<file path="config.mk">
export PLATFORM = asap7
export DESIGN_NAME = serial_deframer
export DESIGN_NICKNAME = d
export VERILOG_FILES = /design/src/rtl/serial_pkg.sv /design/src/rtl/word_holding_reg.sv /design/src/rtl/serial_deframer.sv
export SDC_FILE = /design/constraint.sdc
export NUM_CORES = 1
export LEC_CHECK = 0
export BUFFER_PORTS_ARGS = -buffer_cell BUFx4_ASAP7_75t_R
export CORE_ASPECT_RATIO = 1.1
export CORE_UTILIZATION = 64
export CORNER = TC
export CTS_BUF_LIST = BUFx8_ASAP7_75t_R
export DETAILED_ROUTE_END_ITERATION = 6
export GPL_ROUTABILITY_DRIVEN = 0
export PLACE_DENSITY = 0.87
export SLEW_MARGIN = 20
export SYNTH_ARGS = -nofsm -noshare
export SYNTH_HDL_FRONTEND = slang
export SYNTH_SLANG_ARGS = --single-unit
</file>
<file path="constraint.sdc">
# times in ps, capacitances in fF
create_clock -name clkIn -period 505 [get_ports clkIn]
set_clock_uncertainty 20 [all_clocks]
set_input_delay 50.5 -clock clkIn [delete_from_list [all_inputs] [get_ports clkIn]]
set_output_delay 50.5 -clock clkIn [all_outputs]
set_load 1 [all_outputs]
</file>
<file path="src/rtl/serial_pkg.sv">
// Shared definitions for the serial framer/deframer pair: FSM states, line levels, frame length.
package serial_pkg;

  typedef enum logic [2:0] {
    IDLE,
    DATA,
    PARITY,
    STOP,
    BREAK
  } state_t;

  localparam logic LVL_IDLE  = 1'b1;
  localparam logic LVL_START = 1'b0;
  localparam logic LVL_STOP  = 1'b1;

  // Clocks per frame: start + data + optional parity + stop.
  function automatic int unsigned frame_len(input int unsigned data_w,
                                            input int unsigned parity_en);
    return data_w + parity_en + 2;
  endfunction

endpackage

</file>
<file path="src/rtl/word_holding_reg.sv">
// One-entry valid/ready word buffer; load registers in one cycle.
// Backpressure: a load while full and not being accepted is dropped and pulses overrun.
module word_holding_reg #(
  parameter int W = 8
) (
  input  logic         clkIn,
  input  logic         rstN,
  input  logic         load,
  input  logic [W-1:0] load_data,
  input  logic         load_perr,
  input  logic         ready,
  output logic [W-1:0] data,
  output logic         valid,
  output logic         perr,
  output logic         overrun
);

  logic can_load;

  // An accept in the same cycle frees the slot for the incoming word.
  assign can_load = !valid || ready;

  always_ff @(posedge clkIn or negedge rstN) begin
    if (!rstN) begin
      data    <= '0;
      valid   <= 1'b0;
      perr    <= 1'b0;
      overrun <= 1'b0;
    end else begin
      overrun <= 1'b0;
      if (valid && ready) begin
        valid <= 1'b0;
      end
      if (load) begin
        if (can_load) begin
          data  <= load_data;
          perr  <= load_perr;
          valid <= 1'b1;
        end else begin
          overrun <= 1'b1;
        end
      end
    end
  end

endmodule

</file>
<file path="src/rtl/serial_deframer.sv">
// Serial-to-parallel deframer: start, DATA_W bits LSB-first, optional even parity, stop.
// Latency DATA_W+2+PARITY_EN edges start-to-valid; full output buffer drops new words (overrun).
module serial_deframer
  import serial_pkg::*;
#(
  parameter int DATA_W    = 8,
  parameter int PARITY_EN = 1
) (
  input  logic              clkIn,
  input  logic              rstN,
  input  logic              din,
  input  logic              ready,
  output logic [DATA_W-1:0] data,
  output logic              valid,
  output logic              perr,
  output logic              frame_err,
  output logic              overrun
);

  localparam int CNT_W = (DATA_W > 1) ? $clog2(DATA_W) : 1;
  localparam logic [CNT_W-1:0] LAST_BIT = CNT_W'(DATA_W - 1);

  state_t             state_q, state_d;
  logic [CNT_W-1:0]   cnt_q, cnt_d;
  logic [DATA_W-1:0]  shreg_q, shreg_d;
  logic               par_q, par_d;
  logic               perr_q, perr_d;
  logic               ferr_d;
  logic               load;

  always_ff @(posedge clkIn or negedge rstN) begin
    if (!rstN) begin
      state_q   <= IDLE;
      cnt_q     <= '0;
      shreg_q   <= '0;
      par_q     <= 1'b0;
      perr_q    <= 1'b0;
      frame_err <= 1'b0;
    end else begin
      state_q   <= state_d;
      cnt_q     <= cnt_d;
      shreg_q   <= shreg_d;
      par_q     <= par_d;
      perr_q    <= perr_d;
      frame_err <= ferr_d;
    end
  end

  always_comb begin
    state_d = state_q;
    cnt_d   = cnt_q;
    shreg_d = shreg_q;
    par_d   = par_q;
    perr_d  = perr_q;
    ferr_d  = 1'b0;
    load    = 1'b0;
    case (state_q)
      IDLE: begin
        if (din == LVL_START) begin
          state_d = DATA;
          cnt_d   = '0;
          par_d   = 1'b0;
          perr_d  = 1'b0;
        end
      end
      DATA: begin
        // New bits enter at the MSB so the first bit ends up in bit 0.
        shreg_d = {din, shreg_q[DATA_W-1:1]};
        par_d   = par_q ^ din;
        cnt_d   = cnt_q + CNT_W'(1);
        if (cnt_q == LAST_BIT) begin
          cnt_d   = '0;
          state_d = (PARITY_EN != 0) ? PARITY : STOP;
        end
      end
      PARITY: begin
        perr_d  = par_q ^ din;
        state_d = STOP;
      end
      STOP: begin
        if (din == LVL_STOP) begin
          load    = 1'b1;
          state_d = IDLE;
        end else begin
          ferr_d  = 1'b1;
          state_d = BREAK;
        end
      end
      BREAK: begin
        // A line held low after a bad stop must not look like a fresh start bit.
        if (din == LVL_IDLE) begin
          state_d = IDLE;
        end
      end
      default: begin
        state_d = IDLE;
      end
    endcase
  end

  word_holding_reg #(
    .W (DATA_W)
  ) u_hold (
    .clkIn     (clkIn),
    .rstN      (rstN),
    .load      (load),
    .load_data (shreg_q),
    .load_perr (perr_q),
    .ready     (ready),
    .data      (data),
    .valid     (valid),
    .perr      (perr),
    .overrun   (overrun)
  );

endmodule

</file>
==> summary.txt, run 1 <==
Run status
  • Run status: completed

Placement
  • Worst slack, placed: around 190 ps
  • Dpl hpwl: 207 µm
  • DP Area: around 22 µm²
  • Port buffer count: 15

Die
  • Core Area: slightly below 30 µm²
  • Chip width: roughly 7.3 µm
  • Die height: a little under 8 µm
  • Site Rows: 21
  • Initial Util: about two thirds
  • Ports: 16
  • DIE AREA: around 57 µm²

Hold path
  • Worst hold stages: 2
  • Hold Crit Class: in -> reg
  • Hold path startpoint: din
  • Worst hold endpoint: state_q[2]

Detailed routing
  • Avg Vias per Cell: 5.45
  • Via count: 1122
  • Routed Antenna Nets: 0
  • Initial DRC count: 35
  • DR pass1 iterations: 3
  • Drt drc: 0
  • Wire per inst: between 1 and 1.5 µm
  • Final Routed Wirelength: roughly 270 µm

STA
  • Slew headroom: between 50% and 60%
  • Final Setup Violations: 0
  • Worst-Margin Slew: 151 ps
  • Final worst-path cycle share: approximately three fifths
  • Fin. max-slew vios: 0
  • Fmax: around 3200 MHz
  • RSZ-0062 raised after global routing: false
  • Final Hold Fails: 0
  • Setup tns final: 0 ps
  • Final WS setup: a little under 200 ps
  • Crit path time final: ~310 ps

Synthesis
  • Synth cell types: 27
  • FF+latch count, synth: 28
  • Synth Cell Area: 19.5 µm²
  • Register area share after synthesis: 54.4%
  • Yosys Warn Count: 1
  • Post-Syn Instances: between 100 and 150
  • Avg Inst Size Synth: about 0.16 µm²

Finish
  • Synth-to-Final Area Change: 18.3%
  • Layout Utilization: around 78%
  • Cell area after layout: about 23 µm²
  • Nets: 170
  • Most frequent cells in the layout: DFFASRHQNx1 (28), TIEHIx1 (28), INVx1 (20)
  • Diode count: 0
  • Share of layout cells above drive strength 1: a little over a quarter

Pwr
  • Cell-internal power: ~0.19 mW
  • Pleak: 15.1 nW
  • Net Switching: just over 0.1 mW
  • PD cells: approximately 13000 mW/mm²
  • Sw frac: around a third
  • Proportion of power drawn by the clock network: a little over an eighth
  • Comb pwr share: roughly 42%
  • Worst VDD drop: 7.21 mV
  • Reg power frac: between 40% and 50%
  • Power Total: just under 0.3 mW

Clock network
  • Clk sinks: 28
  • Post-CTS Resized: 0
  • # H-tree levels: 1
  • CTS tree: built
  • Clock Pin Slew Worst Setup and Hold Paths: about 18 ps
  • Skew-Pair Late Insertion Delay: around 46 ps
  • TritonCTS Buffers: 3
  • Clock buffer depth: 2
  • CTS root buffer: BUFx8

Worst setup path
  • Reg-to-reg slack, setup: ~190 ps
  • CP endpoint kind: flip-flop
  • CP Class: reg -> reg
  • CP Max Fanout: 18
  • R2R cell count: 3
  • Crit path DAT: roughly 320 ps
  • CP Launch Type: flip-flop
  • Reg2reg start: state_q[0]
  • WP data required: between 500 and 600 ps
  • Reg2reg end: u_hold.data[7]

GRT
  • Vias in the first global route: 1115
  • Largest net degree at the start of global routing: 29
  • Global-route wire length before repair: about 470 µm
  • Total global-route track usage: under 10%
  • Global-route congestion overflow total: 0

Run
  • Max_cap viols: 0
-- synthesized netlist by cell type --
library cell,number,share of area (%)
XOR2x2,1,0.82
AND5x1,1,0.60
OAI21x1,2,1.2
AOI22x1,1,0.75
OA211x2,1,0.60
AND2x2,7,3.1
AO22x1,1,0.67
AO21x1,5,2.2
BUFx4,1,0.52
OA21x2,11,5.8
DFFASRHQNx1,28,54
BUFx2,1,0.37
BUFx3,1,0.45
BUFx12f,1,1.3
NAND2x2,1,0.75
AND3x1,3,1.3
AOI21x1,10,6.0
NAND2x1,12,5.4
NOR2x2,1,0.75
BUFx6f,3,2.2
INVx1,20,4.5
OR3x1,4,1.8
NOR2x1,1,0.45
AND4x1,4,2.1
TIEHIx1,1,0.22
OR2x2,2,0.90
XNOR2x2,1,0.82
-- critical path, cell delays in order (launching register included) --
cell and delay [ps]:
DFFASRHQNx1 102, NOR2x2 28, AND4x1 96, OA21x2 44
-- how the worst max path moves through the flow --
stage	from	end	slack, ps	cells after the start
after global routing	state_q[0]	u_hold.data[7]	187	3
after global placement	state_q[0]	u_hold.data[7]	201	3
after floorplan	state_q[0]	par_q	267	5
final	state_q[0]	u_hold.data[7]	194	3
after CTS	state_q[0]	u_hold.data[7]	196	3
after detailed placement	state_q[0]	u_hold.data[7]	195	3
-- repair_timing --
item,in CTS,in global routing
hold buffers,1,0
hold endpoints to repair,28,0
setup buffers,0,0
-- registers in the layout (all words and copies together) (netlist names) --
register / cells
shreg_q: 8
u_hold.data: 8
cnt_q: 3
state_q: 3
frame_err: 1
par_q: 1
perr_q: 1
u_hold.overrun: 1
u_hold.perr: 1
u_hold.valid: 1
-- logic make-up (layout without fill, tap and decap cells) --
kind of cell              after synthesis  after routing  share of synthesized area, %
AOI/OAI and AO/OA                      31             31                          17.2
buffers and inverters                  27             39                          9.41
xor gates and xnor gates                2              2                          1.64
DFF                                    28             28                          54.4
other                                   1             28                         0.224
and+or+nand+nor                        36             36                          17.2
-- power groups by stage --
stage	Clock, mW	Combinational, mW	Sequential (mW)
floorplan	0	0.115	0.121
global placement	0	0.121	0.130
detailed placement	0	0.123	0.132
CTS	0.0388	0.124	0.130
global route	0.0401	0.130	0.132
finish	0.0381	0.123	0.130
-- metal layers --
metal | GRT usage [%] | wire, µm | vias up
M6 | 0 | 0 | 0
M4 | 1.52 | 21 | 15
M3 | 14.4 | 146 | 58
M1 | - | - | 449
M2 | 13.1 | 94 | 600
M5 | 1.75 | 8 | 0
M7 | 0 | 0 | -
-- cell type report --
cell class,count,area [µm²]
inverters,20,0.875
tie cells,28,1.22
multi-input cells,69,7.03
well taps,42,1.22
repair buffers,16,1.60
flip-flops and latches,28,10.6
fillers,127,6.60
clock buffers,3,0.525
-- per-stage QoR --
stage                     std cells  hold slack [ps]
after floorplan                 152             9.34
after global placement          202             35.4
after detailed placement        202             39.1
after CTS                       206             5.98
after global routing            206             5.80
final                           206             5.38
Note: power is estimated with default switching activity, not from simulation.
==> run 2: changes to the inputs <==
--- a/config.mk
+++ b/config.mk
@@ -7,12 +7,12 @@
 export LEC_CHECK = 0
 export BUFFER_PORTS_ARGS = -buffer_cell BUFx4_ASAP7_75t_R
 export CORE_ASPECT_RATIO = 1.1
-export CORE_UTILIZATION = 64
+export CORE_UTILIZATION = 60
 export CORNER = TC
 export CTS_BUF_LIST = BUFx8_ASAP7_75t_R
 export DETAILED_ROUTE_END_ITERATION = 6
 export GPL_ROUTABILITY_DRIVEN = 0
-export PLACE_DENSITY = 0.87
+export PLACE_DENSITY = 0.83
 export SLEW_MARGIN = 20
 export SYNTH_ARGS = -nofsm -noshare
 export SYNTH_HDL_FRONTEND = slang
==> constraint.sdc (replaced) <==
# times in ps, capacitances in fF
create_clock -name clkIn -period 300 [get_ports clkIn]
set_clock_uncertainty 20 [all_clocks]
set_input_delay 30 -clock clkIn [delete_from_list [all_inputs] [get_ports clkIn]]
set_output_delay 30 -clock clkIn [all_outputs]
set_load 1 [all_outputs]
==> summary.txt, run 2 (same netlist as run 1, synthesis figures left out) <==
Run status
  • Run status: completed

Die
  • Chip width: 7.44 µm (+2.4%)
  • Initial Util: 63.8% (-2.0 points)
  • Ports: 16 (unchanged)
  • Core Area: 30.6 µm² (+3.1%)
  • Site Rows: 21 (unchanged)
  • DIE AREA: 59.4 µm² (+4.8%)
  • Die height: 7.98 µm (+2.4%)

Pwr
  • Comb pwr share: 43.1% (+0.8 points)
  • PD cells: 21500 mW/mm² (+70%)
  • Net Switching: 0.177 mW (+72%)
  • Pleak: 16.0 nW (+5.9%)
  • Worst VDD drop: 11.9 mV (+65%)
  • Reg power frac: 41.8% (-2.9 points)
  • Proportion of power drawn by the clock network: 15.2% (+2.1 points)
  • Sw frac: 34.7% (-0.56 points)
  • Cell-internal power: 0.334 mW (+77%)
  • Power Total: 0.511 mW (+75%)

Clock network
  • Setup bufs post-CTS: 0 (unchanged)
  • Clk sinks: 28 (unchanged)
  • Post-CTS Hold Buffers: 4 (+3)
  • CTS tree: built
  • Skew-Pair Late Insertion Delay: 47 ps (about the same)
  • Clock Pin Slew Worst Setup and Hold Paths: 18 ps (about the same)
  • # H-tree levels: 1 (unchanged)
  • TritonCTS Buffers: 3 (unchanged)
  • Clock buffer depth: 2 (unchanged)
  • Post-CTS Resized: 0 (unchanged)
  • CTS root buffer: BUFx8

Finish
  • Most frequent cells in the layout: DFFASRHQNx1 (28), TIEHIx1 (28), INVx1 (20)
  • Synth-to-Final Area Change: 21.7%
  • Nets: 176 (+3.5%)
  • Non-Filler Instances: 213 (+3.4%)
  • Top Registers: shreg_q: 8 flops, u_hold.data: 8 flops
  • Diode count: 0 (unchanged)
  • Layout Utilization: 77.6% (-0.19 points)
  • Share of layout cells above drive strength 1: 29.8% (+3.0 points)

Hold path
  • Hold Crit Class: in -> reg

Detailed routing
  • Routed Antenna Nets: 0 (unchanged)
  • Drt drc: 0 (unchanged)
  • Via count: 1222 (+8.9%)
  • Avg Vias per Cell: 5.74 (+5.3%)
  • Final Routed Wirelength: 284 µm (+4.8%)
  • DR pass1 iterations: 2 (-1)
  • Wire per inst: 1.33 µm (+1.4%)
  • Initial DRC count: 56 (+60%)

GRT
  • Vias in the first global route: 1128 (+1.2%)
  • Largest net degree at the start of global routing: 29 (unchanged)
  • Global-route wire length before repair: 492 µm (+5.6%)
  • Global-route congestion overflow total: 0 (unchanged)
  • Total global-route track usage: 6.12% (-0.22 points)

STA
  • Slew headroom: 61.6% (+8.7 points)
  • Worst-Margin Slew: 123 ps (-27.9 ps)
  • Fmax: 3670 MHz (+14%)
  • RSZ-0062 raised after global routing: false
  • Hold WS: 1.63 ps (-3.75 ps)
  • Final Setup Violations: 0 (unchanged)
  • Crit path time final: 272 ps (-38.4 ps)
  • Final Hold Fails: 0 (unchanged)
  • Final worst-path cycle share: 90.8% (+29 points)
  • Fin. max-slew vios: 0 (unchanged)
  • Setup tns final: 0 ps (unchanged)

Placement
  • Port buffer count: 15 (unchanged)
  • Placed insts: 205 (+1.5%)
  • Dpl hpwl: 206 µm (-0.19%)

Worst setup path
  • Crit path DAT: 283 ps (-35 ps)
  • CP Class: reg -> reg
  • WP data required: 311 ps (-202 ps)
  • CP endpoint kind: flip-flop
  • CP Launch Type: flip-flop
  • CP Max Fanout: 9 (-9)

Run
  • Max_cap viols: 0 (unchanged)
==> run 2: cell count changes in the layout (fill, tap and decap cells not counted), sizes merged <==
cell and change:
BUF +7
==> run 2: path summary, 6_finish.rpt <==
path / cells past startpoint / slack [ps] / start / end
worst min register to register: 1 / 38 / cnt_q[2] / cnt_q[2]
worst max-delay path: 4 / 28 / state_q[1] / state_q[1]
worst min-delay path: 3 / 2 / din / state_q[2]
min in group asynchronous: 3 / 16 / rstN / u_hold.data[1]
max in group asynchronous: 3 / 214 / rstN / state_q[0]
worst max register to register: 4 / 28 / state_q[1] / state_q[1]
==> run 2: critical path, stage by stage (launching register included) <==
cell and delay [ps]:
DFFASRHQNx1 96, NAND2x2 39, NOR2x1 40, NAND2x1 30, AND3x1 29
==> run 2: through the flow <==
step | cell area [µm²] | setup slack [ps]
5_1_grt | 23.8 | 22.7
3_3_place_gp | 22.8 | 39.5
4_1_cts | 23.8 | 30.6
6_report | 23.8 | 27.7
2_1_floorplan | 20.7 | 62.3
3_5_place_dp | 22.8 | 31.8
==> run 2: power groups by stage <==
stage	Clock, mW	Combinational (mW)	Sequential, mW
6_report	0.0776	0.220	0.213
5_1_grt	0.0824	0.230	0.216
4_1_cts	0.0785	0.221	0.213
3_5_place_dp	0	0.218	0.216
3_3_place_gp	0	0.214	0.215
2_1_floorplan	0	0.194	0.204
==> run 2: layout make-up <==
cell class / instances / area (µm²)
sequential: 28 / 10.6
tap: 42 / 1.22
fill: 136 / 6.87
inverter: 20 / 0.875
tie: 28 / 1.22
timing repair buffer: 22 / 2.08
multi-input combinational: 69 / 7.03
clock buffer: 4 / 0.700
==> run 2: per-layer routing <==
layer | routed length, µm | vias up | share of wire [%] | track usage (%)
M1 | - | 462 | - | -
M2 | 103 | 695 | 36 | 13.2
M3 | 159 | 52 | 56 | 13.1
M4 | 12 | 13 | 4.2 | 1.29
M5 | 9 | 0 | 3.2 | 2.25
M6 | 0 | 0 | 0 | 0
M7 | 0 | - | 0 | 0
==> run 3: changes to the inputs <==
--- a/config.mk
+++ b/config.mk
@@ -6,13 +6,15 @@
 export NUM_CORES = 1
 export LEC_CHECK = 0
 export BUFFER_PORTS_ARGS = -buffer_cell BUFx4_ASAP7_75t_R
+export CELL_PAD_IN_SITES_DETAIL_PLACEMENT = 2
+export CELL_PAD_IN_SITES_GLOBAL_PLACEMENT = 2
 export CORE_ASPECT_RATIO = 1.1
-export CORE_UTILIZATION = 60
+export CORE_UTILIZATION = 42
 export CORNER = TC
 export CTS_BUF_LIST = BUFx8_ASAP7_75t_R
 export DETAILED_ROUTE_END_ITERATION = 6
 export GPL_ROUTABILITY_DRIVEN = 0
-export PLACE_DENSITY = 0.83
+export PLACE_DENSITY_LB_ADDON = 0.1
 export SLEW_MARGIN = 20
 export SYNTH_ARGS = -nofsm -noshare
 export SYNTH_HDL_FRONTEND = slang
==> summary.txt, run 3 (same netlist as run 1, synthesis figures left out) <==
Detailed routing
  • Wire per inst: 1.62 µm (+22%)
  • Final Routed Wirelength: 362 µm (+27%)
  • Avg Vias per Cell: 5.48 (-4.4%)
  • Routed Antenna Nets: 0 (unchanged)
  • DR pass1 iterations: 2 (unchanged)
  • Initial DRC count: 32 (-43%)
  • Via count: 1223 (+0.082%)
  • Drt drc: 0 (unchanged)

Finish
  • Synth-to-Final Area Change: 23.1%
  • Layout Utilization: 53.3% (-24 points)
  • Most frequent cells in the layout: DFFASRHQNx1 (28), TIEHIx1 (28), INVx1 (20)
  • Top Registers: shreg_q: 8 flops, u_hold.data: 8 flops
  • Share of layout cells above drive strength 1: 29.8% (unchanged)
  • Cell area after layout: 24.0 µm² (+1.2%)
  • Diode count: 0 (unchanged)
  • Nets: 176 (unchanged)
  • Filler instances: 295 (+120%)

Worst setup path
  • WP data required: 311 ps (about the same)
  • Reg2reg start: state_q[1]
  • CP Max Fanout: 9 (unchanged)
  • CP endpoint kind: flip-flop
  • Crit. Startpoint: state_q[1]
  • CP Class: reg -> reg
  • CP Launch Type: flip-flop
  • Crit path DAT: 282 ps (about the same)

STA
  • Worst-Margin Slew: 121 ps (-1.72 ps)
  • RSZ-0062 raised after global routing: false
  • Slew headroom: 62.1% (+0.54 points)
  • Final worst-path cycle share: 90.3% (-0.44 points)
  • Final Hold Fails: 0 (unchanged)
  • Crit path time final: 271 ps (-1.31 ps)
  • Fin. max-slew vios: 0 (unchanged)
  • Setup tns final: 0 ps (unchanged)
  • Final Setup Violations: 0 (unchanged)
  • Final WS setup: 29.0 ps (+1.31 ps)
  • Fmax: 3690 MHz (+0.48%)

Placement
  • Port buffer count: 15 (unchanged)
  • Dpl hpwl: 271 µm (+31%)
  • Worst slack, placed: 26.3 ps (-5.51 ps)
  • DP Area: 23.1 µm² (+1.3%)

Die
  • Ports: 16 (unchanged)
  • Chip width: 8.50 µm (+14%)
  • Site Rows: 26 (+24%)
  • Die height: 9.15 µm (+15%)
  • Core Area: 45.1 µm² (+47%)
  • Initial Util: 43.3% (-20 points)
  • DIE AREA: 77.8 µm² (+31%)

Clock network
  • Skew-Pair Late Insertion Delay: 47 ps (about the same)
  • CTS tree: built
  • Clock buffer depth: 2 (unchanged)
  • Clk sinks: 28 (unchanged)
  • Setup bufs post-CTS: 0 (unchanged)
  • # H-tree levels: 1 (unchanged)
  • Post-CTS Resized: 0 (unchanged)
  • CTS root buffer: BUFx8
  • Clock Pin Slew Worst Setup and Hold Paths: 18 ps (about the same)
  • TritonCTS Buffers: 3 (unchanged)

GRT
  • Global-route congestion overflow total: 0 (unchanged)
  • Global-route wire length before repair: 587 µm (+19%)
  • Total global-route track usage: 6.06% (-0.063 points)
  • Largest net degree at the start of global routing: 29 (unchanged)
  • Vias in the first global route: 1200 (+6.4%)

Hold path
  • Hold path startpoint: din
  • Hold Crit Class: in -> reg

Pwr
  • Worst VDD drop: 3.12 mV (-74%)
  • PD cells: 21500 mW/mm² (-0.16%)
  • Pleak: 16.0 nW (unchanged)

Run status
  • Run status: completed

Run
  • Max_cap viols: 0 (unchanged)
run 3: cell counts in the layout (fill, tap and decap cells not counted):
Identical to the previous run, type by type.
run 3: final cells by class:
cell class / instances / area [µm²] / area share (%)
Clock buffer: 4 / 0.700 / 2.91
Inverter: 20 / 0.875 / 3.64
Multi-Input combinational cell: 69 / 7.03 / 29.2
Tap cell: 52 / 1.52 / 6.31
Tie cell: 28 / 1.22 / 5.09
Timing Repair Buffer: 22 / 2.08 / 8.67
Sequential cell: 28 / 10.6 / 44.1
run 3: repair_timing:
item | CTS | global route
hold endpoints to repair | 31 | 0
endpoints found under the setup margin | 0 | 0
hold buffers | 4 | 0
run 3: path summary, 6_finish.rpt:
| check | end | cells after the start | slack [ps] |
|---|---|---|---|
| min | state_q[2] | 3 | 1 |
| min reg2reg | cnt_q[2] | 1 | 40 |
| max in group asynchronous | shreg_q[6] | 3 | 214 |
| max | state_q[1] | 4 | 29 |
| max reg2reg | state_q[1] | 4 | 29 |
| min in group asynchronous | frame_err | 3 | 21 |
run 3: per-stage QoR:
| stage | hold slack [ps] | instances | total power [mW] |
|---|---|---|---|
| 6_report | 1.27 | 223 | 0.516 |
| 4_1_cts | 0.588 | 223 | 0.520 |
| 3_3_place_gp | 25.7 | 215 | 0.432 |
| 5_1_grt | 1.95 | 223 | 0.535 |
| 2_1_floorplan | -11.2 | 152 | 0.398 |
| 3_5_place_dp | 25.3 | 215 | 0.440 |
run 3: routing by layer:
metal	part of all wire [%]	track usage, %	vias up	wire [µm]
M6	0	0	0	0
M2	38	13.1	712	136
M4	4.7	1.55	12	17
M1	-	-	462	-
M3	55	12.9	37	198
M7	0	0	-	0
M5	2.5	1.84	0	9
run 3: report_power, final:
part	total [mW]	leakage (nW)	internal (mW)	switching [mW]
clock	0.0793	0.955	0.0454	0.0339
sequential	0.216	5.02	0.172	0.0440
combinational	0.221	10.0	0.117	0.105
total	0.516	16.0	0.334	0.183
run 3: critical path, stage by stage, from the launching register on:
cell	delay [ps]
DFFASRHQNx1	95
NAND2x2	38
NOR2x1	38
NAND2x1	33
AND3x1	30
